### config.mk
export PLATFORM = asap7
export DESIGN_NAME = pc_flow_ctrl
export DESIGN_NICKNAME = d
export VERILOG_FILES = /design/src/rtl/pc_flow_ctrl_pkg.sv /design/src/rtl/pc_flow_ctrl_cnt.sv /design/src/rtl/pc_flow_ctrl.sv
export SDC_FILE = /design/constraint.sdc
export NUM_CORES = 1
export LEC_CHECK = 0
export BUFFER_PORTS_ARGS = -buffer_cell BUFx2_ASAP7_75t_R
export CORE_MARGIN = 1
export CORE_UTILIZATION = 35
export CORNER = WC
export CTS_BUF_LIST = BUFx4_ASAP7_75t_R BUFx8_ASAP7_75t_R
export DETAILED_ROUTE_END_ITERATION = 10
export PLACE_DENSITY = 0.79
export RECOVER_POWER = 25
export SYNTH_ARGS = -nofsm -noshare
export SYNTH_HDL_FRONTEND = slang
export SYNTH_SLANG_ARGS = --single-unit
### constraint.sdc
# times in ps, capacitances in fF
create_clock -name ip_clk -period 630 [get_ports ip_clk]
set_input_delay 126 -clock ip_clk [delete_from_list [all_inputs] [get_ports ip_clk]]
set_output_delay 126 -clock ip_clk [all_outputs]
set_load 1 [all_outputs]
### src/rtl/pc_flow_ctrl_pkg.sv
// Shared state encoding and sizing helpers for the program-counter flow controller.
package pc_flow_ctrl_pkg;

    typedef enum logic [1:0] {
        PCF_RUN   = 2'd0,
        PCF_FLUSH = 2'd1,
        PCF_STALL = 2'd2,
        PCF_HALT  = 2'd3
    } pcf_state_e;

    localparam int PCF_PERF_W = 32;

    // Bits needed to hold the largest countdown load value (max_cycles - 1).
    function automatic int pcf_cnt_width(input int max_cycles);
        return (max_cycles < 2) ? 1 : $clog2(max_cycles);
    endfunction

endpackage

### src/rtl/pc_flow_ctrl_cnt.sv
// Loadable down-counter for the FLUSH/STALL countdown; holds at zero when
// decremented there, and load takes precedence over decrement.
module pc_flow_cnt #(
    parameter int WIDTH = 2
) (
    input  logic             ip_clk,
    input  logic             ip_rst,
    input  logic             ip_load,
    input  logic [WIDTH-1:0] ip_load_val,
    input  logic             ip_dec,
    output logic [WIDTH-1:0] op_count,
    output logic             op_zero
);

    logic [WIDTH-1:0] count_q;
    logic [WIDTH-1:0] count_d;

    always_comb begin
        count_d = count_q;
        if (ip_load) begin
            count_d = ip_load_val;
        end else if (ip_dec && (count_q != '0)) begin
            count_d = count_q - WIDTH'(1);
        end
    end

    always_ff @(posedge ip_clk) begin
        if (ip_rst) begin
            count_q <= '0;
        end else begin
            count_q <= count_d;
        end
    end

    assign op_count = count_q;
    assign op_zero  = (count_q == '0);

endmodule

### src/rtl/pc_flow_ctrl.sv
// Program-counter flow controller: merges load-use stalls and EX redirects, flushes
// IF/ID and ID/EX, and latches program completion. PC_FLOW_PERF_EN adds perf counters.
//
// state | meaning
// RUN   | normal fetch; accepts done, redirect, load-use
// FLUSH | squashing wrong-path instructions after a redirect
// STALL | holding the pc for a multi-cycle load-use stall
// HALT  | program finished, fetch frozen until ip_rst
module pc_flow_ctrl
    import pc_flow_ctrl_pkg::*;
#(
    parameter int ADDR_WIDTH   = 32,
    parameter int FLUSH_CYCLES = 1,
    parameter int STALL_CYCLES = 1
) (
    input  logic                  ip_clk,
    input  logic                  ip_rst,
    input  logic                  ip_load_use,
    input  logic                  ip_jump,
    input  logic [ADDR_WIDTH-1:0] ip_jump_addr,
    input  logic                  ip_branch_taken,
    input  logic [ADDR_WIDTH-1:0] ip_branch_addr,
    input  logic                  ip_done_execute,
    output logic                  op_stall_ctrl,
    output logic                  op_jump_branch_ctrl,
    output logic [ADDR_WIDTH-1:0] op_target_addr,
    output logic                  op_flush_if_id,
    output logic                  op_flush_id_ex,
    output logic                  op_halt,
    output logic [1:0]            op_state
`ifdef PC_FLOW_PERF_EN
    ,
    output logic [PCF_PERF_W-1:0] op_stall_count,
    output logic [PCF_PERF_W-1:0] op_redirect_count
`endif
);

    localparam int CNT_MAX = (FLUSH_CYCLES > STALL_CYCLES) ? FLUSH_CYCLES : STALL_CYCLES;
    localparam int CNT_W   = pcf_cnt_width(CNT_MAX);
    localparam logic [CNT_W-1:0]      FLUSH_LOAD = CNT_W'(FLUSH_CYCLES - 1);
    localparam logic [CNT_W-1:0]      STALL_LOAD = CNT_W'(STALL_CYCLES - 1);
    localparam logic [ADDR_WIDTH-1:0] ALIGN_MASK = ~ADDR_WIDTH'(3);

    pcf_state_e state_q;
    pcf_state_e state_d;

    logic                  cnt_load;
    logic [CNT_W-1:0]      cnt_load_val;
    logic                  cnt_dec;
    logic [CNT_W-1:0]      cnt_count;
    logic                  cnt_zero;
    logic                  redirect_req;
    logic [ADDR_WIDTH-1:0] redirect_addr;

    assign redirect_req  = ip_jump | ip_branch_taken;
    assign redirect_addr = (ip_jump ? ip_jump_addr : ip_branch_addr) & ALIGN_MASK;

    pc_flow_cnt #(
        .WIDTH (CNT_W)
    ) u_cnt (
        .ip_clk      (ip_clk),
        .ip_rst      (ip_rst),
        .ip_load     (cnt_load),
        .ip_load_val (cnt_load_val),
        .ip_dec      (cnt_dec),
        .op_count    (cnt_count),
        .op_zero     (cnt_zero)
    );

    always_comb begin
        state_d             = state_q;
        cnt_load            = 1'b0;
        cnt_load_val        = '0;
        cnt_dec             = 1'b0;
        op_stall_ctrl       = 1'b0;
        op_jump_branch_ctrl = 1'b0;
        op_target_addr      = '0;
        op_flush_if_id      = 1'b0;
        op_flush_id_ex      = 1'b0;
        op_halt             = 1'b0;
        op_state            = state_q;

        case (state_q)
            PCF_RUN, PCF_STALL: begin
                if (ip_done_execute) begin
                    op_stall_ctrl = 1'b1;
                    op_halt       = 1'b1;
                    state_d       = PCF_HALT;
                end else if (redirect_req) begin
                    // A redirect also aborts an ongoing stall.
                    op_jump_branch_ctrl = 1'b1;
                    op_target_addr      = redirect_addr;
                    op_flush_if_id      = 1'b1;
                    op_flush_id_ex      = 1'b1;
                    cnt_load            = 1'b1;
                    cnt_load_val        = FLUSH_LOAD;
                    state_d             = PCF_FLUSH;
                end else if (state_q == PCF_STALL) begin
                    op_stall_ctrl  = 1'b1;
                    op_flush_id_ex = 1'b1;
                    cnt_dec        = 1'b1;
                    // The RUN cycle that raised the stall is the first stall cycle.
                    if (cnt_count <= CNT_W'(1)) begin
                        state_d = PCF_RUN;
                    end
                end else if (ip_load_use) begin
                    op_stall_ctrl  = 1'b1;
                    op_flush_id_ex = 1'b1;
                    cnt_load       = 1'b1;
                    cnt_load_val   = STALL_LOAD;
                    state_d        = (STALL_CYCLES > 1) ? PCF_STALL : PCF_RUN;
                end
            end
            PCF_FLUSH: begin
                op_flush_if_id = 1'b1;
                op_flush_id_ex = 1'b1;
                if (ip_done_execute) begin
                    op_stall_ctrl = 1'b1;
                    op_halt       = 1'b1;
                    state_d       = PCF_HALT;
                end else begin
                    cnt_dec = 1'b1;
                    if (cnt_zero) begin
                        state_d = PCF_RUN;
                    end
                end
            end
            PCF_HALT: begin
                op_stall_ctrl = 1'b1;
                op_halt       = 1'b1;
            end
            default: begin
                state_d = PCF_RUN;
            end
        endcase

        if (ip_rst) begin
            op_stall_ctrl       = 1'b0;
            op_jump_branch_ctrl = 1'b0;
            op_target_addr      = '0;
            op_flush_if_id      = 1'b0;
            op_flush_id_ex      = 1'b0;
            op_halt             = 1'b0;
            op_state            = 2'd0;
            cnt_load            = 1'b0;
            cnt_dec             = 1'b0;
        end
    end

    always_ff @(posedge ip_clk) begin
        if (ip_rst) begin
            state_q <= PCF_RUN;
        end else begin
            state_q <= state_d;
        end
    end

`ifdef PC_FLOW_PERF_EN
    logic [PCF_PERF_W-1:0] stall_cnt_q;
    logic [PCF_PERF_W-1:0] stall_cnt_d;
    logic [PCF_PERF_W-1:0] redir_cnt_q;
    logic [PCF_PERF_W-1:0] redir_cnt_d;

    always_comb begin
        stall_cnt_d = stall_cnt_q;
        redir_cnt_d = redir_cnt_q;
        if (op_stall_ctrl && (state_q != PCF_HALT)) begin
            stall_cnt_d = stall_cnt_q + PCF_PERF_W'(1);
        end
        if (op_jump_branch_ctrl) begin
            redir_cnt_d = redir_cnt_q + PCF_PERF_W'(1);
        end
    end

    always_ff @(posedge ip_clk) begin
        if (ip_rst) begin
            stall_cnt_q <= '0;
            redir_cnt_q <= '0;
        end else begin
            stall_cnt_q <= stall_cnt_d;
            redir_cnt_q <= redir_cnt_d;
        end
    end

    assign op_stall_count    = stall_cnt_q;
    assign op_redirect_count = redir_cnt_q;
`endif

endmodule

==> flow_metrics.env, run 1 <==
export IMPL_num_vias=1428
export IMPL_area_growth_pct=63.1
export IMPL_p_int_w=0.0000259
export IMPL_cts_made_buffers=3
export IMPL_endpoint="op_target_addr[8]"
export IMPL_drive_gt1_frac=0.773
export IMPL_h_tree_depth=1
export IMPL_reg2reg_to="u_cnt.op_count$_SDFFE_PP0P_"
export IMPL_diodes=0
export IMPL_synth_avg_cell_area_um2=0.0931
export IMPL_nets=300
export IMPL_rrSetupSlack_ps=379
export IMPL_cts_setup_buffers=0
export IMPL_reg2regPathDepth=3
export IMPL_ys_seq_area_frac=0.0701
export IMPL_grt_overflow=0
export IMPL_wl_m3_um=140
export IMPL_ios=109
export IMPL_critPathSlowestCell="OA211x2"
export IMPL_final_hold_violation_count=0
export IMPL_status="completed"
export IMPL_final_setup_tns_ps=0
export IMPL_skew_ps=1.03
export IMPL_synth_top_area_frac=0.435
export IMPL_cp_max_fo=32
export IMPL_synth_area_top_cells="AND2x2 (43%), AO21x1 (22%), DFFHQNx1 (7.0%), BUFx2 (5.8%), BUFx6f (3.5%)"
export IMPL_antenna_left=0
export IMPL_power_per_cell_area_nw_per_um2=1750
export IMPL_yosysMostFrequentCell="AND2x2"
export IMPL_clk_pin_slew_worst_paths_ps=15
export IMPL_root_buffer="BUFx4"
export IMPL_rsz0062_at_grt="no"
export IMPL_critPathBufInv=1
export IMPL_cp_arrival_ps=402
export IMPL_comb_power_share=0.545
export IMPL_firstDrtPassIters=2
export IMPL_drc=0
export IMPL_top_layer_used="M5"
export IMPL_grt_max_degree=33
export IMPL_tightest_slew_ps=150
export IMPL_p_sw_w=0.00000944
export IMPL_synth_common_cells="AND2x2 (62), AO21x1 (32), BUFx2 (10)"
export IMPL_cts_hold_buf=0
export IMPL_yosys_area_top_type="AND2x2"
export IMPL_critPathRequiredTime_ps=504
export IMPL_drv_slew=0
export IMPL_rr_startpoint="state_q[0]$_SDFFE_PP0P_"
export IMPL_insertion_delay_ps=63
export IMPL_fp_row_count=21
export IMPL_synth_top_flop_cell="DFFHQNx1"
export IMPL_clock_sinks=3
export IMPL_die_area_um2=63.5
export IMPL_die_w_um=7.97
export IMPL_setup_violations=0
export IMPL_max_stage_delay_ps=127
export IMPL_wl_m2_um=121
export IMPL_vias_per_cell=5.27
export IMPL_drtIter0Drc=5
export IMPL_p_clk_frac=0.311
export IMPL_grt_pass1_wl_um=573
export IMPL_p_leak_nw=306
export IMPL_coreArea_um2=33.7
export IMPL_peakVddDrop_mv=0.524
export IMPL_path_delay_family="compound AO/OA/AOI/OAI gates"
export IMPL_fin_crit_sh=0.838
export IMPL_fin_crit_ps=528
export IMPL_syn_area_um2=12.5
export IMPL_worst_path_stages=3
export IMPL_crit_path_end_kind="output pin"
export IMPL_grt_pass1_vias=1454
export IMPL_grt_util_all_layers=0.0707
export IMPL_dp_hpwl_um=314
export IMPL_route_m4_wl_um=49
export IMPL_setup_ws_ps=102
export IMPL_yosysUniqueCellTypes=16
export IMPL_path_cells="OA211x2, AND2x2, BUFx2"
export IMPL_regArea_um2=0.875
export IMPL_syn_inst=134
export IMPL_hold_path_class="reg2reg"
export IMPL_wl_per_cell_um=1.33
export IMPL_post_place_ws_ps=101
export IMPL_fmax_ghz=1.89
export IMPL_seqPwrFrac=0.144
export IMPL_gp_congestion=0.477
export IMPL_die_y_um=7.97
export IMPL_start_util=0.371
export IMPL_routed_wl_um=361
export IMPL_clockBufferDepth=2
export IMPL_fillers=219
export IMPL_relSlewSlack=0.533
export IMPL_numPortBuffers=102
export IMPL_cts_tree="built"
export IMPL_start_kind="flip-flop"
export IMPL_synthArstFlopShare=0
export IMPL_multi_input_area_um2=9.87
export IMPL_synth_seq_cells=3
export IMPL_crit_type="reg2out"
export IMPL_yosys_warnings=1
export IMPL_critPathLaunch="state_q[0]$_SDFFE_PP0P_"
export IMPL_cts_resized=0
export IMPL_p_sw_frac=0.264
export IMPL_finalPower_w=0.0000357
export IMPL_max_cap_viol_count=0
## state kept, by name, indices dropped and copies added (netlist names)
register,count
u_cnt.op_count,1
state_q,2
## through the flow
| stage | instances | utilization | cell area [um^2] | hold WS, ps |
|---|---|---|---|---|
| final | 271 | 0.604 | 20.4 | 117 |
| after global placement | 267 | 0.592 | 19.9 | 116 |
| after CTS | 271 | 0.604 | 20.4 | 117 |
| after global routing | 271 | 0.604 | 20.4 | 121 |
| after floorplan | 135 | - | 12.5 | 141 |
| after detailed placement | 267 | 0.592 | 19.9 | 116 |
## power groups by stage
stage / clock network, W / logic, W / registers [W]
after floorplan: 0 / 0.0000127 / 0.00000497
after global placement: 0 / 0.0000195 / 0.00000523
after detailed placement: 0 / 0.0000197 / 0.00000523
after CTS: 0.0000113 / 0.0000197 / 0.00000512
after global routing: 0.0000116 / 0.0000205 / 0.00000514
final: 0.0000111 / 0.0000195 / 0.00000513
## routing by layer
layer / GRT usage / vias to the layer above
M7: 0 / -
M6: 0 / 0
M5: 0.0517 / 0
M4: 0.0376 / 57
M3: 0.130 / 117
M2: 0.133 / 638
M1: - / 616
## worst min-delay path by stage
| stage | start | to | slack, ps | depth (start not counted) |
|---|---|---|---|---|
| global placement | u_cnt.op_count$_SDFFE_PP0P_ | u_cnt.op_count$_SDFFE_PP0P_ | 116 | 2 |
| detailed placement | u_cnt.op_count$_SDFFE_PP0P_ | u_cnt.op_count$_SDFFE_PP0P_ | 116 | 2 |
| CTS | u_cnt.op_count$_SDFFE_PP0P_ | u_cnt.op_count$_SDFFE_PP0P_ | 117 | 2 |
| floorplan | u_cnt.op_count$_SDFFE_PP0P_ | u_cnt.op_count$_SDFFE_PP0P_ | 141 | 3 |
| global route | u_cnt.op_count$_SDFFE_PP0P_ | u_cnt.op_count$_SDFFE_PP0P_ | 121 | 2 |
| finish | u_cnt.op_count$_SDFFE_PP0P_ | u_cnt.op_count$_SDFFE_PP0P_ | 117 | 2 |
## layout by cell type (no fill, tap or decap)
cell type	synthesis	layout
AO21x1	32	32
OR3x1	1	1
BUFx2	10	103
NOR2x1	5	5
OA211x2	3	3
DFFHQNx1	3	3
AND4x1	1	1
TIELOx1	1	2
BUFx4	0	4
BUFx5	0	1
AND3x1	1	1
INVx1	6	6
OR2x2	2	2
AND2x2	62	62
OR4x2	2	2
AOI211x1	1	1
## cells by family after synthesis
kind of cell / Yosys count / share of synthesized area
AND/OR/NAND/NOR: 74 / 0.525
other: 1 / 0.00350
AO/OA/AOI/OAI: 36 / 0.266
buffers and inverters: 20 / 0.136
flip-flops: 3 / 0.0701
## worst min-delay path, stage by stage, from the launching register on
cell      delay, ps
DFFHQNx1         69
INVx1            15
OA211x2          50
## cell type report
type                       count  area share
inverter                       6      0.0129
clock buffer                   4      0.0201
tie                            2     0.00430
multi-input combinational    110       0.485
timing repair buffer         104       0.375
tap                           42      0.0602
sequential                     3      0.0430
Power figures use the tool's default switching activity.
==> inputs of run 2 (changes only) <==
Clock period 630 ps to 525 ps, I/O delays scaled along.
==> run 2 against run 1 <==
Net effect:
- wire length increased by 2.5%
- worst hold slack got worse by 14 ps
- critical path depth unchanged
- die area is the same
- power up 20%
- register-to-register slack lost 100 ps
- sequential power increased by 20%
- critical path type unchanged
- critical endpoint is now op_target_addr[2]
- largest power group unchanged
==> flow_metrics.env, run 2 (same netlist as run 1, synthesis figures left out) <==
export IMPL_status="completed"
export IMPL_whs_path_depth=3
export IMPL_cts_setup_buffers=0
export IMPL_h_tree_depth=1
export IMPL_critPathRequiredTime_ps=420
export IMPL_antenna_left=0
export IMPL_fmax_ghz=1.98
export IMPL_final_setup_tns_ps=0
export IMPL_num_vias=1436
export IMPL_cp_arrival_ps=400
export IMPL_largest_reg_flops=2
export IMPL_reg2reg_to="u_cnt.op_count$_SDFFE_PP0P_"
export IMPL_max_cap_viol_count=0
export IMPL_numPortBuffers=102
export IMPL_skew_ps=0.917
export IMPL_drtIter0Drc=25
export IMPL_hold_end="state_q[0]$_SDFFE_PP0P_"
export IMPL_reg2regPathDepth=3
export IMPL_gp_congestion=0.481
export IMPL_nets=300
export IMPL_grt_overflow=0
export IMPL_drc=0
export IMPL_fp_row_count=21
export IMPL_diodes=0
export IMPL_drive_gt1_frac=0.773
export IMPL_cts_hold_buf=0
export IMPL_cts_made_buffers=3
export IMPL_p_leak_nw=307
export IMPL_regMostFlops="state_q"
export IMPL_grt_util_all_layers=0.0737
export IMPL_rsz0062_at_grt="no"
export IMPL_layout_commonest_cell="BUFx2"
export IMPL_die_y_um=7.97
export IMPL_tightest_slew_ps=147
export IMPL_crit_type="reg2out"
export IMPL_wl_m2_um=109
export IMPL_area_growth_pct=63.3
export IMPL_layout_common_cells="BUFx2 (103), AND2x2 (62), AO21x1 (32)"
export IMPL_fin_crit_sh=0.963
export IMPL_power_per_cell_area_nw_per_um2=2110
export IMPL_wl_per_cell_um=1.37
export IMPL_die_w_um=7.97
export IMPL_start_kind="flip-flop"
export IMPL_final_hold_violation_count=0
export IMPL_clk_pin_slew_worst_paths_ps=15
export IMPL_hold_path_class="in2reg"
export IMPL_setup_violations=0
export IMPL_clock_sinks=3
export IMPL_die_area_um2=63.5
export IMPL_rrSetupSlack_ps=275
export IMPL_coreArea_um2=33.7
export IMPL_ios=109
export IMPL_crit_path_end_kind="output pin"
export IMPL_dp_hpwl_um=319
export IMPL_grt_pass1_vias=1516
export IMPL_cp_max_fo=32
export IMPL_route_m4_wl_um=61
export IMPL_grt_pass1_wl_um=589
export IMPL_min_from="ip_rst"
export IMPL_peakVddDrop_mv=0.743
export IMPL_clockBufferDepth=2
export IMPL_fin_crit_ps=505
export IMPL_cts_tree="built"
export IMPL_finalPower_w=0.0000430
export IMPL_drv_slew=0
export IMPL_start_util=0.371
export IMPL_root_buffer="BUFx4"
export IMPL_wl_m3_um=144
export IMPL_relSlewSlack=0.540
export IMPL_vias_per_cell=5.30
export IMPL_routed_wl_um=370
export IMPL_insertion_delay_ps=63
export IMPL_rr_startpoint="state_q[0]$_SDFFE_PP0P_"
export IMPL_firstDrtPassIters=2
export IMPL_grt_max_degree=33
export IMPL_cts_resized=0
## run 2: worst max path at each step
stage,depth (start not counted),start,to
2_1_floorplan,4,ip_done_execute,op_target_addr[10]
3_3_place_gp,6,ip_jump,op_target_addr[22]
3_5_place_dp,6,ip_jump,op_target_addr[21]
4_1_cts,3,state_q[0]$_SDFFE_PP0P_,op_target_addr[31]
5_1_grt,3,state_q[0]$_SDFFE_PP0P_,op_target_addr[31]
6_report,3,state_q[0]$_SDFFE_PP0P_,op_target_addr[2]
## run 2: power breakdown
part	total (W)	internal, W	switching [W]
logic	0.0000234	0.0000150	0.00000809
clock network	0.0000134	0.0000106	0.00000286
registers	0.00000614	0.00000559	0.000000537
total	0.0000430	0.0000312	0.0000115
## run 2: per-stage QoR
| stage | cell area [um^2] | util | hold slack (ps) | std cells | setup slack [ps] |
|---|---|---|---|---|---|
| after global routing | 20.4 | 0.605 | 109 | 271 | 4.66 |
| after floorplan | 12.5 | - | 125 | 135 | 164 |
| after CTS | 20.4 | 0.605 | 105 | 271 | 19.9 |
| after global placement | 20.0 | 0.593 | 116 | 267 | 54.1 |
| final | 20.4 | 0.605 | 103 | 271 | 19.7 |
| after detailed placement | 20.0 | 0.593 | 122 | 267 | 53.9 |
## run 2: layout make-up
class | count | area [um^2]
Tap cell | 42 | 1.22
Timing Repair Buffer | 104 | 7.65
Clock buffer | 4 | 0.408
Fill cell | 219 | 13.3
Multi-Input combinational cell | 110 | 9.87
Sequential cell | 3 | 0.875
Tie cell | 2 | 0.0875
Inverter | 6 | 0.262
## run 2: layer usage
| metal | up-vias | part of all wire | track usage |
|---|---|---|---|
| M6 | 0 | 0 | 0 |
| M7 | - | 0 | 0 |
| M4 | 63 | 0.16 | 0.0423 |
| M5 | 2 | 0.15 | 0.0589 |
| M3 | 137 | 0.39 | 0.139 |
| M1 | 616 | - | - |
| M2 | 618 | 0.29 | 0.129 |
## run 2: worst max-delay path, stage by stage, from the launching register on
cell and delay, ps:
DFFHQNx1 113, OA211x2 126, AND2x2 58, BUFx2 31
==> inputs of run 3 (changes only) <==
Settings changed: CORE_ASPECT_RATIO set to 0.9, CTS_BUF_LIST BUFx4_ASAP7_75t_R BUFx8_ASAP7_75t_R to not set.
==> run 3 against run 2 <==
Net effect:
- global-route usage fell by 0.61 points
- via count fell by 2.3%
- cell count fell by 0.74%
- largest cell class unchanged
- count of clock-buffer cells in the layout did not move
==> flow_metrics.env, run 3 (same netlist as run 1, synthesis figures left out) <==
export IMPL_status="completed"
export IMPL_die_area_um2=63.6
export IMPL_path_delay_family="compound AO/OA/AOI/OAI gates"
export IMPL_fmax_ghz=2.02
export IMPL_power_per_cell_area_nw_per_um2=1890
export IMPL_cts_resized=0
export IMPL_grt_pass1_vias=1348
export IMPL_reg2regPathDepth=3
export IMPL_layout_commonest_cell="BUFx2"
export IMPL_wl_m2_um=130
export IMPL_grt_use_m4=0.0542
export IMPL_wl_per_cell_um=1.35
export IMPL_drtIter0Drc=10
export IMPL_num_vias=1403
export IMPL_route_m4_wl_um=68
export IMPL_reg2reg_to="u_cnt.op_count$_SDFFE_PP0P_"
export IMPL_grt_overflow=0
export IMPL_skew_ps=1.86
export IMPL_setup_violations=0
export IMPL_regMostFlops="state_q"
export IMPL_rr_startpoint="state_q[0]$_SDFFE_PP0P_"
export IMPL_cts_tree="built"
export IMPL_layout_common_cells="BUFx2 (107), AND2x2 (62), AO21x1 (32)"
export IMPL_grt_util_all_layers=0.0676
export IMPL_post_place_ws_ps=54.6
export IMPL_max_stage_delay_ps=126
export IMPL_cts_setup_buffers=0
export IMPL_critPathLaunch="state_q[0]$_SDFFE_PP0P_"
export IMPL_clock_sinks=3
export IMPL_drive_gt1_frac=0.773
export IMPL_critPathRequiredTime_ps=420
export IMPL_vias_per_cell=5.22
export IMPL_area_growth_pct=61.9
export IMPL_m2_usage=0.136
export IMPL_endpoint="op_target_addr[24]"
export IMPL_wl_m3_um=121
export IMPL_fin_crit_sh=0.941
export IMPL_p_clk_frac=0.225
export IMPL_numPortBuffers=102
export IMPL_cp_arrival_ps=389
export IMPL_p_sw_w=0.0000113
export IMPL_top_usage_layer="M2"
export IMPL_crit_path_end_kind="output pin"
export IMPL_grt_pass1_wl_um=565
export IMPL_rsz0062_at_grt="no"
export IMPL_drc=0
export IMPL_max_cap_viol_count=0
export IMPL_cts_made_buffers=3
export IMPL_critPathBufInv=1
export IMPL_worst_path_stages=3
export IMPL_crit_type="reg2out"
export IMPL_h_tree_depth=1
export IMPL_utilization=0.597
export IMPL_p_sw_frac=0.296
export IMPL_root_buffer="BUFx2"
export IMPL_relSlewSlack=0.530
export IMPL_drv_slew=0
export IMPL_setup_ws_ps=31.0
export IMPL_die_w_um=8.29
export IMPL_start_kind="flip-flop"
export IMPL_path_cells="OA211x2, AND2x2, BUFx2"
export IMPL_diodes=0
export IMPL_final_setup_tns_ps=0
export IMPL_dp_hpwl_um=308
export IMPL_tightest_slew_ps=151
export IMPL_routed_wl_um=363
export IMPL_peakVddDrop_mv=0.653
export IMPL_gp_congestion=0.496
export IMPL_p_leak_nw=304
export IMPL_start_util=0.369
export IMPL_hold_path_class="reg2reg"
export IMPL_critPathSlowestCell="OA211x2"
export IMPL_fp_row_count=20
export IMPL_coreArea_um2=33.8
export IMPL_largest_reg_flops=2
export IMPL_clk_pin_slew_worst_paths_ps=15
export IMPL_ios=109
export IMPL_comb_power_share=0.613
export IMPL_die_y_um=7.67
export IMPL_antenna_left=0
export IMPL_cts_hold_buf=0
export IMPL_cp_max_fo=32
export IMPL_nets=300
export IMPL_m3_usage=0.107
export IMPL_grt_max_degree=33
export IMPL_rrSetupSlack_ps=273
export IMPL_seqPwrFrac=0.162
export IMPL_clockBufferDepth=2
export IMPL_insertion_delay_ps=50
export IMPL_firstDrtPassIters=2
export IMPL_fin_crit_ps=494
export IMPL_final_hold_violation_count=0
export IMPL_p_int_w=0.0000265
export IMPL_fillers=197
==> run 3: changes by cell type in the layout (fill, tap and decap cells not counted) <==
| cell | change |
|---|---|
| BUFx4 | -4 |
| BUFx2 | +4 |
==> run 3: power groups by stage <==
stage | clock, W | sequential [W] | combinational [W]
after floorplan | 0 | 0.00000596 | 0.0000151
after global placement | 0 | 0.00000627 | 0.0000234
after detailed placement | 0 | 0.00000627 | 0.0000236
after CTS | 0.00000864 | 0.00000616 | 0.0000236
after global routing | 0.00000894 | 0.00000618 | 0.0000246
final | 0.00000858 | 0.00000616 | 0.0000234
==> run 3: cell type report <==
cell class                 instances  area, um^2  area share
sequential                         3       0.875      0.0433
timing repair buffer             104        7.65       0.379
inverter                           6       0.262      0.0130
tie                                2      0.0875     0.00433
tap                               40        1.17      0.0577
multi-input combinational        110        9.87       0.488
clock buffer                       4       0.292      0.0144
==> run 3: worst min-delay path by stage <==
stage,depth (start not counted),start,end
after floorplan,2,ip_rst,state_q[0]$_SDFFE_PP0P_
after global placement,2,u_cnt.op_count$_SDFFE_PP0P_,u_cnt.op_count$_SDFFE_PP0P_
after detailed placement,2,u_cnt.op_count$_SDFFE_PP0P_,u_cnt.op_count$_SDFFE_PP0P_
after CTS,3,ip_rst,state_q[0]$_SDFFE_PP0P_
after global routing,3,ip_rst,state_q[0]$_SDFFE_PP0P_
final,2,u_cnt.op_count$_SDFFE_PP0P_,u_cnt.op_count$_SDFFE_PP0P_
==> run 3: worst min-delay path: cells and delay by family, from the launching register on <==
kind / cells / cell delay (ps)
flip-flops: 1 / 69
AO/OA/AOI/OAI: 1 / 51
buffers and inverters: 1 / 15
==> run 3: routing by layer <==
layer  share of wire  vias up
M1                 -      616
M2              0.36      617
M3              0.33      122
M4              0.19       48
M5              0.12        0
M6                 0        0
M7                 0        -
==> run 3: through the flow <==
step	area (um^2)	hold WS [ps]	std cells	power (W)
4_1_cts	20.2	117	269	0.0000384
3_5_place_dp	19.9	117	265	0.0000298
2_1_floorplan	12.5	125	135	0.0000211
6_report	20.2	117	269	0.0000381
3_3_place_gp	19.9	116	265	0.0000297
5_1_grt	20.2	121	269	0.0000397
